`src/rtl/versatile_fifo_rd_stream.sv`:
```
`default_nettype none
// ============================================================================
// versatile_fifo_rd_stream : FIFO read-side consumer with 2-entry skid buffer
// Rev 1.0
// ============================================================================
module versatile_fifo_rd_stream #(
  parameter int DATA_WIDTH = 18
) (
  input  logic                  clk,
  input  logic                  rst,
  input  logic [DATA_WIDTH-1:0] fifo_q,
  input  logic                  fifo_empty,
  output logic                  fifo_rd,
  input  logic                  wr_busy,
  output logic [DATA_WIDTH-1:0] m_data,
  output logic                  m_valid,
  input  logic                  m_ready,
  output logic [1:0]            level
);

  logic [1:0]            r_occ;
  logic                  r_inflight;
  logic                  r_valid;
  logic [DATA_WIDTH-1:0] r_e0;
  logic [DATA_WIDTH-1:0] r_e1;

  logic       w_pop;
  logic       w_push;
  logic [2:0] w_space;
  logic [1:0] w_occ_nxt;
  logic       w_ld_e0_q;
  logic       w_ld_e1_q;
  logic       w_shift;

  // Credit counts the in-flight word so occ + inflight never exceeds 2.
  always_comb begin
    w_pop   = r_valid & m_ready;
    w_push  = r_inflight;
    w_space = 3'd2 - {1'b0, r_occ} - {2'b00, r_inflight} + {2'b00, w_pop};
    fifo_rd = rst & ~fifo_empty & ~wr_busy & (w_space != 3'd0);
  end

  always_comb begin
    w_occ_nxt = r_occ;
    w_ld_e0_q = 1'b0;
    w_ld_e1_q = 1'b0;
    w_shift   = 1'b0;
    if (r_occ == 2'd0) begin
      if (w_push) begin
        w_occ_nxt = 2'd1;
        w_ld_e0_q = 1'b1;
      end
    end else if (r_occ == 2'd1) begin
      if (w_push && w_pop) begin
        w_occ_nxt = 2'd1;
        w_ld_e0_q = 1'b1;
      end else if (w_push) begin
        w_occ_nxt = 2'd2;
        w_ld_e1_q = 1'b1;
      end else if (w_pop) begin
        w_occ_nxt = 2'd0;
      end
    end else if (r_occ == 2'd2) begin
      if (w_pop && !w_push) begin
        w_occ_nxt = 2'd1;
        w_shift   = 1'b1;
      end
    end
  end

  always_ff @(posedge clk) begin
    if (!rst) begin
      r_occ      <= 2'd0;
      r_inflight <= 1'b0;
      r_valid    <= 1'b0;
      r_e0       <= '0;
      r_e1       <= '0;
    end else begin
      assert (!(w_push && (r_occ == 2'd2)));
      r_occ      <= w_occ_nxt;
      r_inflight <= fifo_rd;
      r_valid    <= (w_occ_nxt != 2'd0);
      if (w_ld_e0_q) begin
        r_e0 <= fifo_q;
      end else if (w_shift) begin
        r_e0 <= r_e1;
      end
      if (w_ld_e1_q) begin
        r_e1 <= fifo_q;
      end
    end
  end

  assign m_data  = r_e0;
  assign m_valid = r_valid;
  assign level   = r_occ;

endmodule
`default_nettype wire
```
`config.mk`:
```
export PLATFORM = asap7
export DESIGN_NAME = versatile_fifo_rd_stream
export DESIGN_NICKNAME = d
export VERILOG_FILES = /design/src/rtl/versatile_fifo_rd_stream.sv
export SDC_FILE = /design/constraint.sdc
export NUM_CORES = 1
export LEC_CHECK = 0
export CAP_MARGIN = 20
export CORE_ASPECT_RATIO = 1.75
export CORE_MARGIN = 1
export CORE_UTILIZATION = 47
export CORNER = BC
export CTS_BUF_LIST = BUFx8_ASAP7_75t_R
export DETAILED_ROUTE_END_ITERATION = 16
export DONT_BUFFER_PORTS = 1
export PLACE_DENSITY = 0.62
export SYNTH_ARGS = -nofsm -noshare
export SYNTH_HDL_FRONTEND = slang
export SYNTH_SLANG_ARGS = --single-unit
```
`constraint.sdc`:
```
# times in ps, capacitances in fF
create_clock -name clk -period 190 [get_ports clk]
set_input_delay 28.5 -clock clk [delete_from_list [all_inputs] [get_ports clk]]
set_output_delay 28.5 -clock clk [all_outputs]
set_load 0.5 [all_outputs]
```
==> out/results.txt, run 1 <==
Outcome: completed
Number of global-route vias before repair: 1,711
Min-Delay Startpoint: fifo_q[13]
Share of layout cells above drive strength 1: 37.98%
Clock tree sinks: 40
Worst VDD drop: 11.38 mV
Layout Area Growth over Synthesis: 16.70%
I/O Buffers: 0
Final Hold Viols: 0
Yosys synthesis warning count: 1
CP Launch Type: flop
DRT Pass-1 Iters: 3
Synthesized Nets: 213
CTS tree: built
Final wirelength: 490 um
Core footprint: 52.05 um^2
Worst R2R Start: m_valid
Synth Cell Area: 25.50 um^2
Clk_skew: 1.305 ps
Io pins: 45
Post-route ant nets: 0
Ant. Diodes: 0
GRT Residual Overflow: 0
Post-layout worst setup margin: 3.696 ps
Relative slew slack: 85.88%
Critical path fanouts, max: 3
WL M3: 244 um
Pins Over Slew Limit: 0
Initial drt markers: 65
Hold slack: 0.8212 ps
Max-Cap Viols: 0
Horiz. Die Dim: 7.568 um
Critical Path RT: 162 ps
Post-route minimum period: 186.3 ps
Maximum clock frequency: 5368 MHz
Syn Inst Count: 190
Worst min path class: in2reg
TritonCTS buffer count: 5
Rows: 35
Crit path kind: reg2out
Insertion delay to the later sink of the worst-skew pair: 36 ps
Root Driver: BUFx8
Core Util, Final: 57.17%
Worst Setup SP: m_valid
Placer Congestion: 0.5399
Post-DP HPWL: 332.7 um
Net count reported at finish: 230
Post-Syn Area per Cell: 0.1342 um^2
Placed Area: 27.31 um^2
Clock transition at the registers of the reported paths: 12 ps
PwrDens: 23,280 nW/um^2
Slew @ Worst Pin: 45.18 ps
RSZ-0062 raised after global routing: yes
Crit path arrival time: 158 ps
Initial Util: 48.99%
Distinct cells, synth: 26
Place WS: 14.46 ps
Leakage: 19.46 nW
M4 WL: 62 um
H-tree Lvls: 2
DIE AREA: 88.88 um^2
TNS Setup: 0 ps
Final Setup Violations: 0
Largest net degree at the start of global routing: 21
Total Routing Usage GR: 6.844%
Kind of end point of the critical path: output port
Tcrit/Tclk final: 98.05%
Cell area after layout: 29.76 um^2
M2 WL: 155 um
DRC: 0
Routed vias/inst: 6.165
Sequential share of the synthesized area: 45.74%
WL per Instance: 1.763 um
First-pass GRT wire length: 767 um
Die H: 11.74 um
Vias: 1,714
Yosys reg bits: 40
Maximum clock insertion buffer count: 2
-- synthesized netlist by cell type, drive strengths merged --
master	n	area [um^2]
AND2	2	0.2333
AND3	2	0.2916
AO21	5	0.4520
AO221	1	0.1458
AO32	19	2.231
BUF	11	1.021
DFFHQN	40	11.66
INV	25	1.137
NAND2	38	3.383
NOR2	2	0.2333
NOR3	1	0.1604
OA21	2	0.2041
OA211	20	2.333
OAI21	3	0.3499
OR2	18	1.575
OR3	1	0.08748
-- repair_timing --
| item | in CTS | in global routing |
|---|---|---|
| gates cloned | 1 | 0 |
| pin swaps | 1 | 2 |
| setup buffers | 3 | 1 |
| gates resized for setup | 1 | 1 |
| hold buffers | 0 | 9 |
| endpoints found under the setup margin | 1 | 1 |
| hold endpoints to repair | 0 | 9 |
-- through the flow --
step                      cells  total power [W]
after floorplan             190        0.0004087
after global placement      256        0.0004127
after detailed placement    256        0.0004144
after CTS                   268        0.0006896
after global routing        278        0.0007063
final                       278        0.0006928
-- placed cells by master, fill, tap and decap left out, types with 4 or more instances in the layout --
cell type,n
AO21x1,4
AO32x1,18
BUFx2,10
BUFx3,8
BUFx8,7
DFFHQNx1,39
INVx1,24
NAND2x1,36
OA211x2,20
OR2x2,18
-- worst max-delay path: stages, from the launching register on --
cell      delay, ps
DFFHQNx1         49
OA21x2           26
NAND2x2           9
BUFx6f           13
OA211x2          24
-- cell type report --
type / count / area, um^2
clock buffers: 7 / 1.225
clock inverters: 1 / 0.07290
fillers: 289 / 22.29
inverters: 25 / 1.137
multi-input cells: 114 / 11.74
flip-flops and latches: 40 / 11.68
well taps: 70 / 2.041
repair buffers: 21 / 1.866
-- sequential cells by signal (all words and copies together) (netlist names) --
signal / count
m_valid: 1
r_inflight: 1
m_data: 18
level: 2
r_e1: 18
-- routing by layer --
metal / global-route usage (%) / share of wire (%) / vias up
M1: - / - / 681
M2: 12.41 / 32 / 898
M3: 13.73 / 50 / 110
M4: 4.000 / 13 / 25
M5: 3.499 / 5.7 / 0
M6: 0 / 0 / 0
M7: 0 / 0 / -
-- power breakdown --
group / switching [W] / internal, W / total (W)
Sequential: 0.00000662 / 0.000332 / 0.000339
Combinational: 0.0000370 / 0.0000351 / 0.0000721
Clock: 0.000113 / 0.000169 / 0.000282
-- cell families after synthesis --
family / after synthesis / synth area share, %
AO/OA/AOI/OAI: 50 / 22.41
buffers and inverters: 36 / 8.462
flip-flops: 40 / 45.74
AND/OR/NAND/NOR: 64 / 23.38
-- worst paths after layout --
check / to / slack [ps] / cells after the start
max: fifo_rd / 4 / 4
min: r_e1[13] / 0.8 / 1
max reg2reg: m_data[14] / 17 / 5
min reg2reg: m_data[16] / 44 / 2
Note: power is estimated with default switching activity, not from simulation.
==> inputs of run 2 (changes only) <==
PLACE_DENSITY = 0.65   (was 0.62)
clock period = 160 ps   (was 190 ps; I/O delays follow)
==> out/results.txt, run 2 (same netlist as run 1, synthesis figures left out) <==
Outcome: complete, but fails checks
Failing checks: negative setup slack
DIE AREA: 88.88 um^2 (unchanged)
Layout Area Growth over Synthesis: 26.13%
Worst VDD drop: 13.17 mV (+16%)
DRC: 0 (unchanged)
Insertion delay to the later sink of the worst-skew pair: 36 ps (about the same)
Fillers: 289 (unchanged)
Post-route ant nets: 0 (unchanged)
Leakage: 22.00 nW (+13%)
PwrDens: 24,800 nW/um^2 (+6.5%)
Placer Congestion: 0.5324 (-1.4%)
Net count reported at finish: 255 (+11%)
Max-Cap Viols: 0 (unchanged)
Relative slew slack: 76.04% (-9.8 points)
Routed vias/inst: 6.212 (+0.75%)
Maximum clock insertion buffer count: 2 (unchanged)
Worst-path cell chain: BUFx3, BUFx6f, OR3x1, AND3x1, OA211x2
DRT Pass-1 Iters: 4 (+1)
Core Util, Final: 61.79% (+4.6 points)
Share of layout cells above drive strength 1: 43.97% (+6.0 points)
Slowest library cell on the worst path: DFFHQNx1
Critical Path RT: 136 ps (-25 ps)
Initial Util: 48.99% (unchanged)
Leading cell type in the layout, fill and taps excluded: DFFHQNx1
Maximum clock frequency: 5373 MHz
CP Launch Type: flop
Total Routing Usage GR: 7.657% (+0.81 points)
Place WS: -9.731 ps (-24.19 ps)
Post-DP HPWL: 352.6 um (+6.0%)
Pins Over Slew Limit: 0 (unchanged)
Core footprint: 52.05 um^2 (unchanged)
Largest net degree at the start of global routing: 24 (+14%)
Area of the multi-input gates: 12.47 um^2 (+6.2%)
Rows: 35 (unchanged)
CTS tree: built
Number of global-route vias before repair: 1,803 (+5.4%)
Initial drt markers: 45 (-31%)
Critical path fanouts, max: 2 (-1)
WL per Instance: 1.841 um (+4.5%)
Kind of end point of the critical path: output port
GRT Residual Overflow: 0 (unchanged)
Clock transition at the registers of the reported paths: 12 ps (about the same)
Clock tree sinks: 40 (unchanged)
Horiz. Die Dim: 7.568 um (unchanged)
First-pass GRT wire length: 874 um (+14%)
Post-route minimum period: 186.1 ps
Final Setup Violations: 19 (+19)
Root Driver: BUFx8
Tcrit/Tclk final: 116.3%
Clk_skew: 1.607 ps (+0.3017 ps)
RSZ-0062 raised after global routing: yes
Io pins: 45 (unchanged)
Slew @ Worst Pin: 76.66 ps (+31.49 ps)
CP peak stage delay: 38 ps (-11 ps)
Vias: 1,876 (+9.5%)
Crit path arrival time: 162 ps (+4 ps)
TritonCTS buffer count: 5 (unchanged)
Post-layout worst setup margin: -26.13 ps (-29.83 ps)
I/O Buffers: 0 (unchanged)
H-tree Lvls: 2 (unchanged)
Final Hold Viols: 0 (unchanged)
Most frequent cells in the layout: DFFHQNx1 (40), NAND2x1 (36), INVx1 (24)
Die H: 11.74 um (unchanged)
Final wirelength: 556 um (+13%)
Crit path kind: reg2out
Worst min path class: in2reg
Ant. Diodes: 0 (unchanged)
Seq. cell area: 11.66 um^2 (-0.13%)
## run 2: changes by cell type in the layout (fill, tap and decap cells not counted), sizes merged
cell	before	now
AND2	2	5
BUF	28	46
INV	26	27
NOR2	2	4
## run 2: repair_timing
action | CTS | global route
setup buffers | 2 | 3
resized for setup | 12 | 4
gates cloned | 7 | 1
hold buffers | 18 | 0
hold endpoints to repair | 18 | 0
pin swaps | 4 | 0
setup endpoints to repair | 19 | 30
## run 2: critical path: cells and delay by family (launching register included)
kind / cells / cell delay, ps
DFF: 1 / 38
AOI/OAI and AO/OA: 1 / 22
and+or+nand+nor: 2 / 35
buffers and inverters: 2 / 30
## run 2: metal layers
layer | global-route usage [%] | wire length, um
M2 | 14.93 | 184
M3 | 16.58 | 288
M4 | 3.172 | 56
M5 | 2.440 | 27
M6 | 0 | 0
M7 | 0 | 0
## run 2: power by group
group / switching, W / internal [W] / total, W
logic: 0.0000531 / 0.0000638 / 0.000117
registers: 0.00000759 / 0.000394 / 0.000402
clock network: 0.000131 / 0.000147 / 0.000279
total: 0.000192 / 0.000606 / 0.000798
## run 2: final timing paths
path / startpoint / endpoint / cells after the start / slack, ps
worst max-delay path: r_inflight / fifo_rd / 5 / -26
worst min-delay path: rst / r_e1[6] / 1 / 0.6
worst max register to register: m_valid / m_data[3] / 7 / -23
worst min register to register: m_data[13] / m_data[13] / 2 / 44
## run 2: area by class of cell
cell class / instances / share of cell area [%]
sequential: 40 / 36.26
multi-input combinational: 119 / 38.76
inverter: 25 / 3.536
timing repair buffer: 41 / 11.92
clock buffer: 5 / 2.720
clock inverter: 2 / 0.4533
tap: 70 / 6.346
## run 2: per-stage QoR
stage          hold slack [ps]  cells  TNS (ps)  power [W]  cell area, um^2
6_report                0.6402    302    -408.4  0.0007978            32.16
5_1_grt                 0.2925    302    -475.1  0.0008143            32.16
4_1_cts                 0.4930    298    -382.2  0.0007929            31.59
3_5_place_dp             35.32    264    -142.8  0.0005021            28.07
3_3_place_gp             35.29    264    -104.2  0.0005009            28.07
2_1_floorplan            35.08    190    -212.0  0.0004871            25.76
==> inputs of run 3 (changes only) <==
RECOVER_POWER = 100   (was default)
==> out/results.txt, run 3 (same netlist as run 1, synthesis figures left out) <==
Relative slew slack: 76.04% (unchanged)
Clock power share: 35.0% (about the same)
Worst min path class: in2reg
Tot Pwr: 0.0007973 W (about the same)
Final wirelength: 556 um (unchanged)
First-pass GRT wire length: 874 um (unchanged)
Worst VDD drop: 13.17 mV (unchanged)
Slew @ Worst Pin: 76.66 ps (unchanged)
Clock tree sinks: 40 (unchanged)
Vias: 1,876 (unchanged)
Placed Area: 28.07 um^2 (unchanged)
Post-route ant nets: 0 (unchanged)
H-tree Lvls: 2 (unchanged)
Die H: 11.74 um (unchanged)
Cell count of the worst reg-to-reg path: 7 (unchanged)
TritonCTS buffer count: 5 (unchanged)
Non-filler cells, final: 302 (unchanged)
Leakage: 21.98 nW (-0.12%)
Clk_skew: 1.607 ps (unchanged)
Worst-path cell chain: BUFx3, BUFx6f, OR3x1, AND3x1, OA211x2
Critical path fanouts, max: 2 (unchanged)
Initial drt markers: 45 (unchanged)
Cell area after layout: 32.15 um^2 (about the same)
Max-Cap Viols: 0 (unchanged)
GRT Residual Overflow: 0 (unchanged)
Final Hold Viols: 0 (unchanged)
Fillers: 290 (+0.35%)
Tcrit/Tclk final: 116.3% (about the same)
Ant. Diodes: 0 (unchanged)
Placer Congestion: 0.5324 (unchanged)
DRT Pass-1 Iters: 4 (unchanged)
Post-DP HPWL: 352.6 um (unchanged)
Net count reported at finish: 255 (unchanged)
Final Setup Violations: 19 (unchanged)
Net switching fraction of the power: 24.08% (about the same)
Sequential power share: 50.4% (about the same)
Slowest library cell on the worst path: DFFHQNx1
Rows: 35 (unchanged)
Post-route minimum period: 186.1 ps (-0.001600 ps)
Root Driver: BUFx8
DRC: 0 (unchanged)
Core Util, Final: 61.76% (about the same)
Total Routing Usage GR: 7.657% (unchanged)
Post-layout worst setup margin: -26.13 ps (+0.001600 ps)
RSZ-0062 raised after global routing: yes
Layout Area Growth over Synthesis: 26.07% (about the same)
Critical Path RT: 136 ps (about the same)
Combinational power share: 14.6% (about the same)
Sw power: 0.0001920 W (about the same)
Outcome: complete, but fails checks
Routed vias/inst: 6.212 (unchanged)
CP peak stage delay: 38 ps (about the same)
Share of layout cells above drive strength 1: 43.97% (unchanged)
DIE AREA: 88.88 um^2 (unchanged)
WL per Instance: 1.841 um (unchanged)
Horiz. Die Dim: 7.568 um (unchanged)
Leading cell type in the layout, fill and taps excluded: DFFHQNx1
CP Launch Type: flop
Worst hold stages: 1 (unchanged)
Maximum clock frequency: 5373 MHz (about the same)
Io pins: 45 (unchanged)
DP Cell Count: 264 (unchanged)
Maximum clock insertion buffer count: 2 (unchanged)
CTS tree: built
Number of global-route vias before repair: 1,803 (unchanged)
Pins Over Slew Limit: 0 (unchanged)
Core footprint: 52.05 um^2 (unchanged)
Most frequent cells in the layout: DFFHQNx1 (40), NAND2x1 (36), INVx1 (24)
Clock transition at the registers of the reported paths: 12 ps (about the same)
PwrDens: 24,800 nW/um^2 (about the same)
I/O Buffers: 0 (unchanged)
Internal: 0.0006053 W (about the same)
Largest net degree at the start of global routing: 24 (unchanged)
Crit path arrival time: 162 ps (about the same)
Failing checks: negative setup slack
Kind of end point of the critical path: output port
Initial Util: 48.99% (unchanged)
Place WS: -9.731 ps (unchanged)
Insertion delay to the later sink of the worst-skew pair: 36 ps (about the same)
Crit path kind: reg2out
-- run 3: power groups by stage --
stage                     sequential [W]  combinational [W]  clock, W
after global routing            0.000403           0.000122  0.000289
after CTS                       0.000403           0.000110  0.000280
final                           0.000402           0.000116  0.000279
after floorplan                 0.000416          0.0000715         0
after global placement          0.000414          0.0000864         0
after detailed placement        0.000415          0.0000874         0
-- run 3: per-layer routing --
metal  vias up  share of wire, %  wire length (um)  GRT usage (%)
M4          34                10                56          3.172
M7           -                 0                 0              0
M3         120                52               288          16.58
M6           0                 0                 0              0
M1         735                 -                 -              -
M5           0               4.9                27          2.440
M2         987                33               184          14.93
-- run 3: stage by stage --
step	hold WS, ps	setup TNS (ps)
after CTS	0.4930	-382.2
final	0.6402	-408.4
after global routing	0.2925	-475.1
after floorplan	35.08	-212.0
after global placement	35.29	-104.2
after detailed placement	35.32	-142.8
-- run 3: cell type report --
| cell class | count | area, um^2 | share of cell area, % |
|---|---|---|---|
| clock buffer | 5 | 0.8748 | 2.721 |
| clock inverter | 2 | 0.1458 | 0.4535 |
| inverter | 25 | 1.137 | 3.537 |
| multi-input combinational | 119 | 12.47 | 38.78 |
| sequential | 40 | 11.66 | 36.28 |
| tap | 70 | 2.041 | 6.349 |
| timing repair buffer | 41 | 3.820 | 11.88 |
-- run 3: critical path, delay by kind of cell, from the launching register on --
family                 cells  cell delay (ps)
buffers and inverters      2               30
and+or+nand+nor            2               35
DFF                        1               38
AOI/OAI and AO/OA          1               22
-- run 3: what timing repair did --
item / in CTS / in global routing
gates cloned: 7 / 1
hold endpoints to repair: 18 / 0
hold buffers: 18 / 0
resized for setup: 12 / 4
pin swaps: 4 / 0
setup buffers: 2 / 3
endpoints found under the setup margin: 19 / 30
-- run 3: final timing paths --
path         slack (ps)  startpoint         end
max                 -26  r_inflight     fifo_rd
min                 0.6         rst     r_e1[6]
min reg2reg          44  m_data[13]  m_data[13]
max reg2reg         -23     m_valid   m_data[3]
